File: config.mk
export PLATFORM = ihp-sg13g2
export DESIGN_NAME = ripple_add_unit_flat
export DESIGN_NICKNAME = d
export VERILOG_FILES = /design/src/rtl/ripple_add_unit_if.sv /design/src/rtl/ripple_add_unit.sv /design/src/flat_wrapper.sv
export SDC_FILE = /design/constraint.sdc
export NUM_CORES = 1
export LEC_CHECK = 0
export BUFFER_PORTS_ARGS = -buffer_cell sg13g2_buf_4
export CAP_MARGIN = 20
export CELL_PAD_IN_SITES_DETAIL_PLACEMENT = 0
export CELL_PAD_IN_SITES_GLOBAL_PLACEMENT = 2
export CORE_AREA = 25 25 88 91
export DETAILED_ROUTE_END_ITERATION = 16
export DIE_AREA = 0 0 113 116
export PLACE_DENSITY = 0.43
export SLEW_MARGIN = 20
export SYNTH_ARGS = -nofsm -noshare
export SYNTH_HDL_FRONTEND = slang
export SYNTH_SLANG_ARGS = --single-unit
File: constraint.sdc
create_clock -name pclk -period 1.95 [get_ports pclk]
set_input_delay 0.39 -clock pclk [delete_from_list [all_inputs] [get_ports pclk]]
set_output_delay 0.39 -clock pclk [all_outputs]
set_load 0.02 [all_outputs]
File: src/rtl/ripple_add_unit_if.sv
`default_nettype none
// ============================================================================
//  Module   : ripple_add_unit_if
//  Purpose  : Operand/strobe and result bundle for ripple_add_unit.
//  Signals  : add_en - capture strobe (master -> slave)
//             inc    - 1 = increment a, 0 = a + b (master -> slave)
//             a, b   - WIDTH-bit operands (master -> slave)
//             sum    - registered WIDTH-bit result (slave -> master)
//             cout   - registered carry-out of the MSB cell (slave -> master)
//             valid  - one-cycle pulse after a capture (slave -> master)
//  Revision : 1.0 - initial release
// ============================================================================
interface ripple_add_unit_if #(
    parameter int unsigned WIDTH = 3
);
    logic             add_en;
    logic             inc;
    logic [WIDTH-1:0] a;
    logic [WIDTH-1:0] b;
    logic [WIDTH-1:0] sum;
    logic             cout;
    logic             valid;

    modport master (
        output add_en, inc, a, b,
        input  sum, cout, valid
    );

    modport slave (
        input  add_en, inc, a, b,
        output sum, cout, valid
    );
endinterface : ripple_add_unit_if
`default_nettype wire

File: src/rtl/ripple_add_unit.sv
`default_nettype none
// ============================================================================
//  Module   : ripple_add_unit
//  Purpose  : Registered ripple-carry adder / incrementer. Bit 0 is a
//             half-adder cell, bits 1..WIDTH-1 are full-adder cells. The
//             result and the MSB carry-out are captured on add_en and held
//             until the next capture; valid pulses the cycle after a capture.
//  Ports    : pclk   - rising-edge clock
//             preset - synchronous active-high reset (wins over add_en)
//             bus    - ripple_add_unit_if.slave (add_en, inc, a, b in;
//                      sum, cout, valid out, all outputs registered)
//  Params   : WIDTH  - operand/result width, 1..16
//  Revision : 1.0 - initial release
// ============================================================================
module ripple_add_unit #(
    parameter int unsigned WIDTH = 3
) (
    input  wire logic          pclk,
    input  wire logic          preset,
    ripple_add_unit_if.slave   bus
);

    // Increment mode forces B to the constant 1 (only bit 0 set).
    localparam logic [WIDTH-1:0] c_inc_b = WIDTH'(1);

    logic [WIDTH-1:0] w_b;
    logic [WIDTH-1:0] w_sum;
    logic             w_cout;

    logic [WIDTH-1:0] r_sum;
    logic             r_cout;
    logic             r_valid;

    assign w_b = bus.inc ? c_inc_b : bus.b;

    // Each bit cell owns its own carry net; chaining through the previous
    // generate instance keeps the carry path as a plain ripple of scalars.
    genvar i;
    generate
        for (i = 0; i < int'(WIDTH); i++) begin : g_bit
            logic w_c;
            if (i == 0) begin : g_half
                assign w_sum[i] = bus.a[i] ^ w_b[i];
                assign w_c      = bus.a[i] & w_b[i];
            end else begin : g_full
                assign w_sum[i] = bus.a[i] ^ w_b[i] ^ g_bit[i-1].w_c;
                assign w_c      = (bus.a[i] & w_b[i])
                                | (bus.a[i] & g_bit[i-1].w_c)
                                | (w_b[i]   & g_bit[i-1].w_c);
            end
        end : g_bit
    endgenerate

    assign w_cout = g_bit[WIDTH-1].w_c;

    always_ff @(posedge pclk) begin
        if (preset) begin
            r_sum   <= '0;
            r_cout  <= 1'b0;
            r_valid <= 1'b0;
        end else if (bus.add_en) begin
            r_sum   <= w_sum;
            r_cout  <= w_cout;
            r_valid <= 1'b1;
        end else begin
            r_valid <= 1'b0;
        end
    end

    assign bus.sum   = r_sum;
    assign bus.cout  = r_cout;
    assign bus.valid = r_valid;

endmodule : ripple_add_unit
`default_nettype wire

File: src/flat_wrapper.sv
// flat-port wrapper written by rule: the top's interface ports become plain ports
module ripple_add_unit_flat 
#(
    parameter int unsigned WIDTH = 3
)
  (pclk, preset, bus_add_en, bus_inc, bus_a, bus_b, bus_sum, bus_cout, bus_valid);
  ripple_add_unit_if #(.WIDTH(WIDTH)) bus_i ();
  input  wire logic pclk;
  input  wire logic preset;
  input wire logic [$bits(bus_i.add_en)-1:0] bus_add_en;
  input wire logic [$bits(bus_i.inc)-1:0] bus_inc;
  input wire logic [$bits(bus_i.a)-1:0] bus_a;
  input wire logic [$bits(bus_i.b)-1:0] bus_b;
  output wire logic [$bits(bus_i.sum)-1:0] bus_sum;
  output wire logic [$bits(bus_i.cout)-1:0] bus_cout;
  output wire logic [$bits(bus_i.valid)-1:0] bus_valid;
  assign bus_i.add_en = bus_add_en;
  assign bus_i.inc = bus_inc;
  assign bus_i.a = bus_a;
  assign bus_i.b = bus_b;
  assign bus_sum = bus_i.sum;
  assign bus_cout = bus_i.cout;
  assign bus_valid = bus_i.valid;
  ripple_add_unit #(.WIDTH(WIDTH)) u_core (.pclk(pclk), .preset(preset), .bus(bus_i));
endmodule
==> impl_table.tex, run 1 <==
\begin{tabular}{lr}
\hline
Metric & Value \\
\hline
\multicolumn{2}{l}{\textbf{Setup path}} \\
\quad Maximum fanout encountered on the critical timing path & 5 \\
\quad Critical path start-end classification & primary input to flop \\
\quad Critical R2R Capture & u\_core.bus.cout \\
\quad Data required time of the worst path & 1.98 ns \\
\quad Flop2flop setup slack & 1.46 ns \\
\quad Data arrival time of the worst path & 0.93 ns \\
\quad Worst R2R Path Depth & 2 \\
\quad Critical Path Source & bus\_inc \\
\quad Startpoint of the most critical register-to-register path & u\_core.bus.cout \\
\quad Element type at the critical path start & primary input \\
\quad Critical path endpoint category & flop \\
\multicolumn{2}{l}{\textbf{Clocking}} \\
\quad Inserted Clock Buffers & 3 \\
\quad Resized Gates After CTS & 0 \\
\quad Bufs on Longest Clock Path & 2 \\
\quad Root buffer cell & buf\_2 \\
\quad Clock-pin slew on the worst setup and hold paths & 0.04 ns \\
\quad Clock net sink count & 5 \\
\quad Clock latency at the later pin of the worst-skew pair & $\sim$0.14 ns \\
\quad Hold bufs inserted after CTS & 0 \\
\quad Post-CTS setup buffer count & 0 \\
\quad H-tree depth reported by CTS & 1 \\
\quad CTS tree & built \\
\multicolumn{2}{l}{\textbf{Global route}} \\
\quad First-pass GRT wire length & roughly 2200 microns \\
\quad Global route overflow & 0 \\
\quad Antenna violations before repair & 0 \\
\quad Tot GR Track Use & 0.0163 \\
\quad Vias in the first global route & 359 \\
\quad Largest net degree at the start of global routing & 8 \\
\multicolumn{2}{l}{\textbf{Yosys}} \\
\quad Cell area after synthesis & between 500 and 600 sq um \\
\quad Number of warnings issued by yosys & 1 \\
\quad Post-synthesis instance total & 38 \\
\quad Flip-flop and latch count after synthesis & 5 \\
\quad Number of distinct library cell variants in the gate-level netlist after synthesis & 18 \\
\quad Mean cell area of the mapped netlist & between 10 and 15 sq um \\
\quad Proportion of synthesized chip area in sequential cells & 0.431 \\
\multicolumn{2}{l}{\textbf{Route}} \\
\quad First-pass detailed-route iteration total & 3 \\
\quad Number of nets with antenna violations after routing & 0 \\
\quad Via count & 301 \\
\quad Violation count after the first detailed-routing iteration & 24 \\
\quad Total wire length & roughly 1400 microns \\
\quad DRC violation count after routing & 0 \\
\quad Post-detailed-route wirelength per cell & 23.5 microns \\
\quad Via density per instance & around 5.0 \\
\multicolumn{2}{l}{\textbf{Worst hold path}} \\
\quad HP Start & u\_core.bus.sum[0] \\
\quad Worst min-delay path endpoint & u\_core.bus.sum[0] \\
\quad Worst Hold Class & flop to flop \\
\quad Number of cells on the worst hold path & 2 \\
\multicolumn{2}{l}{\textbf{Timing}} \\
\quad Relative slew slack & 0.941 \\
\quad Skew final & 0 ns \\
\quad Worst-case hold slack & 0.301 ns \\
\quad Final count of hold timing violations & 0 \\
\quad Maximum operating frequency & 1100 MHz \\
\quad Setup violation total in the final timing report & 0 \\
\quad Transition time at the pin with the least slew margin & 0.149 ns \\
\quad Total Negative Setup Slacks & 0 ns \\
\quad Minimum period implied by the final worst setup slack & between 0.9 and 1 ns \\
\quad Pins over their fanout limit & 0 \\
\quad RSZ-0062 raised after global routing & false \\
\quad Fraction of the cycle the final worst path needs & 0.465 \\
\quad Final Max Slew Viols & 0 \\
\multicolumn{2}{l}{\textbf{Die}} \\
\quad Horizontal die dimension & approximately 110 microns \\
\quad Height of the chip & 116 microns \\
\quad Count of standard-cell rows & 17 \\
\quad Area inside the core boundary & 0.00401 sq mm \\
\quad Top Ports & 15 \\
\quad Initial cell density of the core & 0.142 \\
\quad Die ar. & around 0.013 sq mm \\
\quad Number of well taps & 0 \\
\multicolumn{2}{l}{\textbf{Pwr}} \\
\quad Max VDD drop & between 1.5 and 2 mV \\
\quad Power density relative to cell area & 310 mW/mm\^{}2 \\
\quad Reported leakage power & 200 nW \\
\multicolumn{2}{l}{\textbf{Placement}} \\
\quad Quantity of I/O buffers inserted on ports & 14 \\
\quad GP Congestion & 0.494 \\
\quad HPWL after DPL & approximately 1200 microns \\
\multicolumn{2}{l}{\textbf{Cells and area}} \\
\quad \# fillers & 304 \\
\quad Layout cell share with drive strength beyond 1 & 0.300 \\
\quad \# diodes & 0 \\
\quad Area overhead of the layout relative to synthesis & 46.3\% \\
\quad Layout Nets & 71 \\
\multicolumn{2}{l}{\textbf{Run status}} \\
\quad Result of the run & completed \\
\multicolumn{2}{l}{\textbf{Run}} \\
\quad Max\_cap viols & 0 \\
\hline
\end{tabular}
-- placed cells by master (no fill, tap or decap) --
| cell type | count |
|---|---|
| a221oi_1 | 2 |
| and2_1 | 3 |
| tiehi | 5 |
| a22oi_1 | 1 |
| nor4_1 | 1 |
| o21ai_1 | 3 |
| buf_4 | 14 |
| buf_2 | 3 |
| nand3_1 | 1 |
| nor2b_1 | 4 |
| a21o_1 | 1 |
| or2_2 | 1 |
| or2_1 | 1 |
| nor2_1 | 2 |
| buf_1 | 1 |
| dfrbpq_1 | 5 |
| nand2b_1 | 3 |
| a21oi_1 | 3 |
| inv_1 | 3 |
| xnor2_1 | 3 |
-- layout make-up --
type                       instances  area [sq um]  area share
clock buffer                       3          27.2      0.0328
multi-input combinational         29           296       0.356
inverter                           2          10.9      0.0131
sequential                         5           245       0.295
clock inverter                     1          5.44     0.00655
tie                                5          36.3      0.0437
timing repair buffer              15           210       0.253
-- synth_stat cells (all sizes together) --
cell type | instances | share of area
nand2b | 3 | 0.048
nor2 | 2 | 0.026
tiehi | 1 | 0.013
buf | 1 | 0.016
dfrbpq | 5 | 0.43
a21o | 1 | 0.022
nor4 | 1 | 0.019
a221oi | 2 | 0.051
o21ai | 3 | 0.048
nor2b | 4 | 0.064
nand3 | 1 | 0.016
and2 | 3 | 0.048
or2 | 2 | 0.035
xnor2 | 3 | 0.077
a21oi | 3 | 0.048
a22oi | 1 | 0.019
inv | 2 | 0.019
-- report_power, final --
group	switching (mW)	internal, mW
registers	0.00219	0.147
clock network	0.0281	0.0317
logic	0.0215	0.0268
total	0.0518	0.205
-- cell families (layout without fill, tap and decap cells) --
group | Yosys count | in the layout | synth area share
buf+inv | 3 | 21 | 0.0351
other cells | 1 | 5 | 0.0128
simple gates | 16 | 16 | 0.256
xor+xnor | 3 | 3 | 0.0767
flops | 5 | 5 | 0.431
compound gates | 10 | 10 | 0.188
-- through the flow --
stage,power [mW],util,area (sq um),cells,setup WS [ns]
floorplan,0.174,-,597,42,1.02
global route,0.272,0.207,831,60,0.993
CTS,0.261,0.207,831,60,1.04
detailed placement,0.200,0.199,798,56,0.879
finish,0.257,0.207,831,60,1.04
global placement,0.201,0.199,798,56,0.869
-- state kept, by name, indices dropped and copies added, names as in the netlist --
register,flops
u_core.bus.valid,1
u_core.bus.cout,1
u_core.bus.sum,3
-- worst max-delay path, cell delays in order --
cell and delay (ns):
buf_4 0.08, o21ai_1 0.08, a221oi_1 0.19, xnor2_1 0.13, a21oi_1 0.07
-- routing by layer --
layer	vias to the layer above	wire (microns)	share of wire	track usage
Metal5	-	0	0	0
Metal4	0	0	0	0
Metal3	0	834	0.59	0.0333
Metal2	129	573	0.41	0.0313
Metal1	172	-	-	-
-- worst max-delay path by stage --
stage,end,slack (ns),depth (start not counted)
6_report,u_core.bus.sum[1],1.04,5
5_1_grt,u_core.bus.cout,0.99,5
4_1_cts,u_core.bus.sum[1],1.04,5
3_5_place_dp,u_core.bus.sum[1],0.88,5
3_3_place_gp,u_core.bus.sum[1],0.87,5
2_1_floorplan,u_core.bus.sum[1],1.02,4
Note: power is estimated with default switching activity, not from simulation.
==> run 2, diff against run 1 <==
==> constraint.sdc (replaced) <==
create_clock -name pclk -period 0.85 [get_ports pclk]
set_input_delay 0.17 -clock pclk [delete_from_list [all_inputs] [get_ports pclk]]
set_output_delay 0.17 -clock pclk [all_outputs]
set_load 0.02 [all_outputs]
==> run 2 against run 1 <==
  * Power rose by 130%
  * Design area up 1.1%
  * Global-route usage hardly changed
  * Hold slack got worse by 0.14 ns
  * Largest power group unchanged
  * Clock-buffer cell count unchanged
  * Via count up 5.3%
  * Critical endpoint unchanged
  * Non-clock buffer count is 1 higher
  * Routed wire length grew 3.1%
  * Worst setup slack lost 0.88 ns
==> impl_table.tex, run 2 (same netlist as run 1, synthesis figures left out) <==
\begin{tabular}{lr}
\hline
Metric & Value \\
\hline
\multicolumn{2}{l}{\textbf{Pwr}} \\
\quad Power density relative to cell area & 705 mW/mm\^{}2 (was 310 mW/mm\^{}2) \\
\quad Max VDD drop & 0.804 mV (was 1.83 mV) \\
\quad Reported leakage power & 199 nW (was 200 nW) \\
\multicolumn{2}{l}{\textbf{Setup path}} \\
\quad CP max stage cell & a221oi\_1 (unchanged) \\
\quad Data arrival time of the worst path & 0.72 ns (was 0.93 ns) \\
\quad Maximum fanout encountered on the critical timing path & 5 (unchanged) \\
\quad Worst path max stage delay & 0.18 ns (was 0.19 ns) \\
\quad Crit path cell chain & buf\_4 -> o21ai\_1 -> a221oi\_1 -> xnor2\_1 -> a21oi\_1 (unchanged) \\
\quad Critical path start-end classification & primary input to flop (unchanged) \\
\quad Element type at the critical path start & primary input (unchanged) \\
\quad Critical path endpoint category & flop (unchanged) \\
\quad Data required time of the worst path & 0.88 ns (was 1.98 ns) \\
\multicolumn{2}{l}{\textbf{Timing}} \\
\quad Setup ws final & 0.166 ns (was 1.04 ns) \\
\quad Fraction of the cycle the final worst path needs & 0.805 \\
\quad Minimum period implied by the final worst setup slack & 0.684 ns \\
\quad Total Negative Setup Slacks & 0 ns (unchanged) \\
\quad Setup violation total in the final timing report & 0 (unchanged) \\
\quad Final Max Slew Viols & 0 (unchanged) \\
\quad Skew final & 0 ns (unchanged) \\
\quad Pins over their fanout limit & 0 (unchanged) \\
\quad Maximum operating frequency & 1460 MHz \\
\quad Relative slew slack & 0.943 (was 0.941) \\
\quad Final count of hold timing violations & 0 (unchanged) \\
\quad Transition time at the pin with the least slew margin & 0.143 ns (was 0.149 ns) \\
\quad RSZ-0062 raised after global routing & false (unchanged) \\
\quad Worst-case hold slack & 0.157 ns (was 0.301 ns) \\
\multicolumn{2}{l}{\textbf{Die}} \\
\quad Number of well taps & 0 (unchanged) \\
\quad Top Ports & 15 (unchanged) \\
\quad Count of standard-cell rows & 17 (unchanged) \\
\quad Initial cell density of the core & 0.142 (unchanged) \\
\quad Area inside the core boundary & 0.00401 sq mm (unchanged) \\
\quad Horizontal die dimension & 113 microns (unchanged) \\
\quad Die ar. & 0.0131 sq mm (unchanged) \\
\quad Height of the chip & 116 microns (unchanged) \\
\multicolumn{2}{l}{\textbf{Global route}} \\
\quad Global route overflow & 0 (unchanged) \\
\quad First-pass GRT wire length & 2200 microns (about the same) \\
\quad Tot GR Track Use & 0.0166 (was 0.0163) \\
\quad Vias in the first global route & 355 (was 359) \\
\quad Antenna violations before repair & 0 (unchanged) \\
\quad Largest net degree at the start of global routing & 8 (unchanged) \\
\multicolumn{2}{l}{\textbf{Cells and area}} \\
\quad Area overhead of the layout relative to synthesis & 47.9\% (was 46.3\%) \\
\quad \# fillers & 307 (was 304) \\
\quad Layout Nets & 72 (was 71) \\
\quad Reg area & 245 sq um (unchanged) \\
\quad Number of flip-flops in the largest register & 3 (unchanged) \\
\quad Area occupied by multi-input gates & 296 sq um (unchanged) \\
\quad \# diodes & 0 (unchanged) \\
\quad Summed area of non-filler cells in the final layout & 840 sq um (was 831 sq um) \\
\quad Most used cells in the layout excluding fill and tap cells & buf\_4 (14), dfrbpq\_1 (5), tiehi (5), nor2b\_1 (4), buf\_2 (4) (was buf\_4 (14), dfrbpq\_1 (5), tiehi (5), nor2b\_1 (4)) \\
\quad Most frequent standard cell in the layout excluding fill and tap cells & buf\_4 (unchanged) \\
\quad Core Util, Final & 0.210 (was 0.207) \\
\quad Layout cell share with drive strength beyond 1 & 0.311 (was 0.300) \\
\multicolumn{2}{l}{\textbf{Route}} \\
\quad DRC violation count after routing & 0 (unchanged) \\
\quad Violation count after the first detailed-routing iteration & 29 (was 24) \\
\quad Total wire length & 1450 microns (was 1410 microns) \\
\quad Number of nets with antenna violations after routing & 0 (unchanged) \\
\quad Via count & 317 (was 301) \\
\quad Via density per instance & 5.20 (was 5.02) \\
\quad First-pass detailed-route iteration total & 2 (was 3) \\
\quad Post-detailed-route wirelength per cell & 23.8 microns (was 23.5 microns) \\
\multicolumn{2}{l}{\textbf{Clocking}} \\
\quad Clock latency at the later pin of the worst-skew pair & 0.14 ns (about the same) \\
\quad Inserted Clock Buffers & 3 (unchanged) \\
\quad Hold bufs inserted after CTS & 0 (unchanged) \\
\quad Post-CTS setup buffer count & 0 (unchanged) \\
\quad Clock net sink count & 5 (unchanged) \\
\quad Resized Gates After CTS & 0 (unchanged) \\
\quad Root buffer cell & buf\_2 (unchanged) \\
\quad Clock-pin slew on the worst setup and hold paths & 0.04 ns (about the same) \\
\quad CTS tree & built (unchanged) \\
\quad Bufs on Longest Clock Path & 2 (unchanged) \\
\quad H-tree depth reported by CTS & 1 (unchanged) \\
\multicolumn{2}{l}{\textbf{Placement}} \\
\quad Quantity of I/O buffers inserted on ports & 14 (unchanged) \\
\quad Worst setup slack before clock tree synthesis & 0.00317 ns (was 0.879 ns) \\
\quad Total placed instance area & 807 sq um (was 798 sq um) \\
\quad GP Congestion & 0.493 (was 0.494) \\
\quad HPWL after DPL & 1230 microns (was 1220 microns) \\
\multicolumn{2}{l}{\textbf{Run}} \\
\quad Max\_cap viols & 0 (unchanged) \\
\multicolumn{2}{l}{\textbf{Run status}} \\
\quad Result of the run & completed (unchanged) \\
\multicolumn{2}{l}{\textbf{Worst hold path}} \\
\quad Worst Hold Class & primary input to flop (was flop to flop) \\
\hline
\end{tabular}
run 2: area by class of cell:
class	count	area share
Multi-Input combinational cell	29	0.352
Sequential cell	5	0.292
Timing Repair Buffer	16	0.261
Tie cell	5	0.0432
Clock buffer	3	0.0324
Inverter	2	0.0130
Clock inverter	1	0.00648
run 2: per-stage QoR:
step,total power [mW],cells
final,0.592,61
after global routing,0.632,61
after CTS,0.601,61
after detailed placement,0.461,57
after global placement,0.462,57
after floorplan,0.400,42
run 2: path summary, 6_finish.rpt:
| kind | startpoint | endpoint | slack (ns) | cells past startpoint |
|---|---|---|---|---|
| setup / recovery | bus_inc | u_core.bus.sum[1] | 0.17 | 5 |
| hold / removal | preset | u_core.bus.sum[0] | 0.16 | 2 |
| setup reg to reg | u_core.bus.cout | u_core.bus.cout | 0.36 | 2 |
| hold reg to reg | u_core.bus.sum[0] | u_core.bus.sum[0] | 0.30 | 2 |
run 2: report_power, final:
group / switching, mW / internal [mW]
sequential: 0.00546 / 0.337
clock: 0.0639 / 0.0728
combinational: 0.0501 / 0.0627
total: 0.119 / 0.472
run 2: per-layer routing:
| metal | share of wire | up-vias | track usage | wire, microns |
|---|---|---|---|---|
| Metal4 | 0.0062 | 0 | 0 | 9 |
| Metal1 | - | 173 | - | - |
| Metal3 | 0.58 | 2 | 0.0333 | 843 |
| Metal5 | 0 | - | 0 | 0 |
| Metal2 | 0.41 | 142 | 0.0327 | 599 |
run 2: critical path, delay by kind of cell:
kind,cells,cell delay (ns)
buffers and inverters,1,0.08
AOI/OAI and AO/OA,3,0.34
xor gates and xnor gates,1,0.12
==> run 3, diff against run 2 <==
--- a/config.mk
+++ b/config.mk
@@ -5,6 +5,7 @@
 export SDC_FILE = /design/constraint.sdc
 export NUM_CORES = 1
 export LEC_CHECK = 0
+export ABC_AREA = 1
 export BUFFER_PORTS_ARGS = -buffer_cell sg13g2_buf_4
 export CAP_MARGIN = 20
 export CELL_PAD_IN_SITES_DETAIL_PLACEMENT = 0
==> constraint.sdc (replaced) <==
create_clock -name pclk -period 0.8 [get_ports pclk]
set_input_delay 0.16 -clock pclk [delete_from_list [all_inputs] [get_ports pclk]]
set_output_delay 0.16 -clock pclk [all_outputs]
set_load 0.02 [all_outputs]
==> run 3 against run 2 <==
  * Clock power up 3%
  * Power up 4.5%
  * Worst setup slack worse by 0.033 ns
  * Sequential cell count unchanged
  * Design area down 0.22%
  * Die area unchanged
  * Hold slack worse by 0.0052 ns
  * Via count down 5.0%
  * Sequential share of layout area up 0.063 points
==> impl_table.tex, run 3 <==
\begin{tabular}{lr}
\hline
Metric & Value \\
\hline
\multicolumn{2}{l}{\textbf{Clocking}} \\
\quad H-tree depth reported by CTS & 1 (unchanged) \\
\quad CTS tree & built (unchanged) \\
\quad Bufs on Longest Clock Path & 2 (unchanged) \\
\quad Root buffer cell & buf\_2 (unchanged) \\
\quad Inserted Clock Buffers & 3 (unchanged) \\
\quad Post-CTS setup buffer count & 0 (unchanged) \\
\quad Resized Gates After CTS & 0 (unchanged) \\
\quad Clock-pin slew on the worst setup and hold paths & 0.04 ns (about the same) \\
\quad Clock latency at the later pin of the worst-skew pair & 0.14 ns (about the same) \\
\quad Hold bufs inserted after CTS & 0 (unchanged) \\
\quad Clock net sink count & 5 (unchanged) \\
\multicolumn{2}{l}{\textbf{Setup path}} \\
\quad Critical path endpoint category & flop (unchanged) \\
\quad Critical path start-end classification & primary input to flop (unchanged) \\
\quad Data required time of the worst path & 0.82 ns (was 0.88 ns) \\
\quad Maximum fanout encountered on the critical timing path & 4 (was 5) \\
\quad Data arrival time of the worst path & 0.69 ns (was 0.72 ns) \\
\quad Element type at the critical path start & primary input (unchanged) \\
\multicolumn{2}{l}{\textbf{Placement}} \\
\quad GP Congestion & 0.496 (was 0.493) \\
\quad HPWL after DPL & 1130 microns (was 1230 microns) \\
\quad Placed insts & 62 (was 57) \\
\quad Quantity of I/O buffers inserted on ports & 14 (unchanged) \\
\multicolumn{2}{l}{\textbf{Cells and area}} \\
\quad Area occupied by multi-input gates & 265 sq um (was 296 sq um) \\
\quad Most used cells in the layout excluding fill and tap cells & buf\_4 (14), inv\_1 (6), nand2\_1 (6), dfrbpq\_1 (5), tiehi (5) (was buf\_4 (14), dfrbpq\_1 (5), tiehi (5), nor2b\_1 (4), buf\_2 (4)) \\
\quad Non-filler cells in the finished layout & 66 (was 61) \\
\quad \# fillers & 295 (was 307) \\
\quad Number of flip-flops in the largest register & 3 (unchanged) \\
\quad Reg area & 245 sq um (unchanged) \\
\quad Most frequent standard cell in the layout excluding fill and tap cells & buf\_4 (unchanged) \\
\quad \# diodes & 0 (unchanged) \\
\quad Core Util, Final & 0.209 (was 0.210) \\
\quad Area overhead of the layout relative to synthesis & 54.0\% (was 47.9\%) \\
\quad Layout Nets & 77 (was 72) \\
\quad Layout cell share with drive strength beyond 1 & 0.303 (was 0.311) \\
\multicolumn{2}{l}{\textbf{Timing}} \\
\quad Final count of hold timing violations & 0 (unchanged) \\
\quad Relative slew slack & 0.946 (was 0.943) \\
\quad Minimum period implied by the final worst setup slack & 0.667 ns \\
\quad Skew final & 0 ns (unchanged) \\
\quad Setup violation total in the final timing report & 0 (unchanged) \\
\quad RSZ-0062 raised after global routing & false (unchanged) \\
\quad Maximum operating frequency & between 1000 and 1500 MHz \\
\quad Transition time at the pin with the least slew margin & 0.135 ns (was 0.143 ns) \\
\quad Fraction of the cycle the final worst path needs & 0.834 \\
\quad Final Max Slew Viols & 0 (unchanged) \\
\quad Pins over their fanout limit & 0 (unchanged) \\
\multicolumn{2}{l}{\textbf{Yosys}} \\
\quad Cell area after synthesis & 544 sq um (was 568 sq um) \\
\quad Dominant cell type by area after synthesis & dfrbpq\_1 (unchanged) \\
\quad Number of warnings issued by yosys & 1 (unchanged) \\
\quad Top cell types by occurrence after synthesis & nand2\_1 (6), dfrbpq\_1 (5), inv\_1 (5) (was dfrbpq\_1 (5), nor2b\_1 (4)) \\
\quad Flip-flop and latch count after synthesis & 5 (unchanged) \\
\quad Mean cell area of the mapped netlist & 13.6 sq um (was 14.9 sq um) \\
\quad Multiplexer fraction of the synthesized cell area & 0 (unchanged) \\
\quad Number of distinct library cell variants in the gate-level netlist after synthesis & 15 (was 18) \\
\quad Share of synthesized cell area in and, or, nand and nor gates & 0.327 (was 0.256) \\
\quad Top cell type's share of synthesized area & 0.450 (was 0.431) \\
\quad Dominant synthesized flop cell & dfrbpq\_1 (unchanged) \\
\quad Post-synthesis instance total & 40 (was 38) \\
\quad Compound-cell area share of the yosys netlist & 0.133 (was 0.188) \\
\quad XOR/XNOR Fraction of Synth Area & 0.0267 (was 0.0767) \\
\quad Proportion of synthesized chip area in sequential cells & 0.450 (was 0.431) \\
\quad Dominant combinational cell family by area after synthesis & simple AND/OR/NAND/NOR gates (unchanged) \\
\quad Leading cell type by number of instances after synthesis & nand2\_1 (was dfrbpq\_1) \\
\quad Synth top area cells & dfrbpq\_1 (45\%), nand2\_1 (8.0\%), a21oi\_1 (6.7\%) (was dfrbpq\_1 (43\%), xnor2\_1 (7.7\%), nor2b\_1 (6.4\%)) \\
\multicolumn{2}{l}{\textbf{Die}} \\
\quad Height of the chip & 116 microns (unchanged) \\
\quad Die ar. & 0.0131 sq mm (unchanged) \\
\quad Top Ports & 15 (unchanged) \\
\quad Count of standard-cell rows & 17 (unchanged) \\
\quad Number of well taps & 0 (unchanged) \\
\quad Initial cell density of the core & 0.136 (was 0.142) \\
\quad Horizontal die dimension & 113 microns (unchanged) \\
\quad Area inside the core boundary & 0.00401 sq mm (unchanged) \\
\multicolumn{2}{l}{\textbf{Global route}} \\
\quad Vias in the first global route & 325 (was 355) \\
\quad Antenna violations before repair & 0 (unchanged) \\
\quad Largest net degree at the start of global routing & 9 (was 8) \\
\quad First-pass GRT wire length & 2020 microns (was 2200 microns) \\
\quad Global route overflow & 0 (unchanged) \\
\quad Tot GR Track Use & 0.0154 (was 0.0166) \\
\multicolumn{2}{l}{\textbf{Worst hold path}} \\
\quad Worst Hold Class & primary input to flop (unchanged) \\
\multicolumn{2}{l}{\textbf{Route}} \\
\quad Violation count after the first detailed-routing iteration & 18 (was 29) \\
\quad Total wire length & 1290 microns (was 1450 microns) \\
\quad Via count & 301 (was 317) \\
\quad Via density per instance & 4.56 (was 5.20) \\
\quad DRC violation count after routing & 0 (unchanged) \\
\quad First-pass detailed-route iteration total & 3 (was 2) \\
\quad Number of nets with antenna violations after routing & 0 (unchanged) \\
\quad Post-detailed-route wirelength per cell & 19.5 microns (was 23.8 microns) \\
\multicolumn{2}{l}{\textbf{Pwr}} \\
\quad Reported leakage power & 201 nW (was 199 nW) \\
\quad Power density relative to cell area & 738 mW/mm\^{}2 (was 705 mW/mm\^{}2) \\
\quad Max VDD drop & 0.738 mV (was 0.804 mV) \\
\multicolumn{2}{l}{\textbf{Run status}} \\
\quad Result of the run & completed (unchanged) \\
\multicolumn{2}{l}{\textbf{Run}} \\
\quad Max\_cap viols & 0 (unchanged) \\
\hline
\end{tabular}
## run 3: changes by cell type after synthesis, moves of 2 or more
cell and delta:
inv_1 +3, nand2_2 +2, nand3_1 +3, and2_1 -2, nor2b_1 -2, xnor2_1 -2, nand2_1 +6, a221oi_1 -2
## run 3: cell type report
| cell class | count | area share |
|---|---|---|
| Clock buffer | 3 | 0.0325 |
| Clock inverter | 1 | 0.00649 |
| Inverter | 5 | 0.0325 |
| Multi-Input combinational cell | 29 | 0.316 |
| Sequential cell | 5 | 0.292 |
| Tie cell | 5 | 0.0433 |
| Timing Repair Buffer | 18 | 0.277 |
## run 3: final timing paths
| path | startpoint | end | slack, ns | depth (start not counted) |
|---|---|---|---|---|
| worst max-delay path | bus_inc | u_core.bus.cout | 0.13 | 7 |
| worst min-delay path | preset | u_core.bus.valid | 0.15 | 2 |
| worst max register to register | u_core.bus.sum[2] | u_core.bus.sum[2] | 0.29 | 3 |
| worst min register to register | u_core.bus.cout | u_core.bus.cout | 0.33 | 2 |
## run 3: through the flow
step           setup WS, ns  hold WS [ns]  power (mW)  TNS, ns  area, sq um
2_1_floorplan        0.0912         0.216       0.419        0          573
3_3_place_gp        -0.0248         0.303       0.485  -0.0352          806
3_5_place_dp        -0.0264         0.302       0.485  -0.0515          806
4_1_cts               0.126         0.149       0.629        0          838
5_1_grt              0.0281         0.139       0.663        0          838
6_report              0.133         0.152       0.619        0          838
## run 3: report_power, final
| part | switching [mW] | internal [mW] | total (mW) |
|---|---|---|---|
| logic | 0.0525 | 0.0627 | 0.115 |
| clock network | 0.0637 | 0.0772 | 0.141 |
| registers | 0.00513 | 0.357 | 0.363 |
| total | 0.121 | 0.497 | 0.619 |
## run 3: cell families (layout without fill, tap and decap cells)
group / Yosys count / count (layout)
DFF: 5 / 5
and+or+nand+nor: 20 / 20
buffers and inverters: 5 / 27
xor gates and xnor gates: 1 / 1
other: 1 / 5
AOI/OAI and AO/OA: 8 / 8
## run 3: worst max-delay path, stage by stage
cell and delay [ns]:
buf_4 0.06, inv_1 0.06, nand3_1 0.12, nand2_2 0.08, buf_1 0.07, nand3_1 0.07, a21oi_1 0.07
## run 3: layer usage
metal,global-route usage,vias up,wire [microns]
Metal4,0,0,2
Metal2,0.0341,121,637
Metal5,0,-,0
Metal1,-,178,-
Metal3,0.0280,2,648
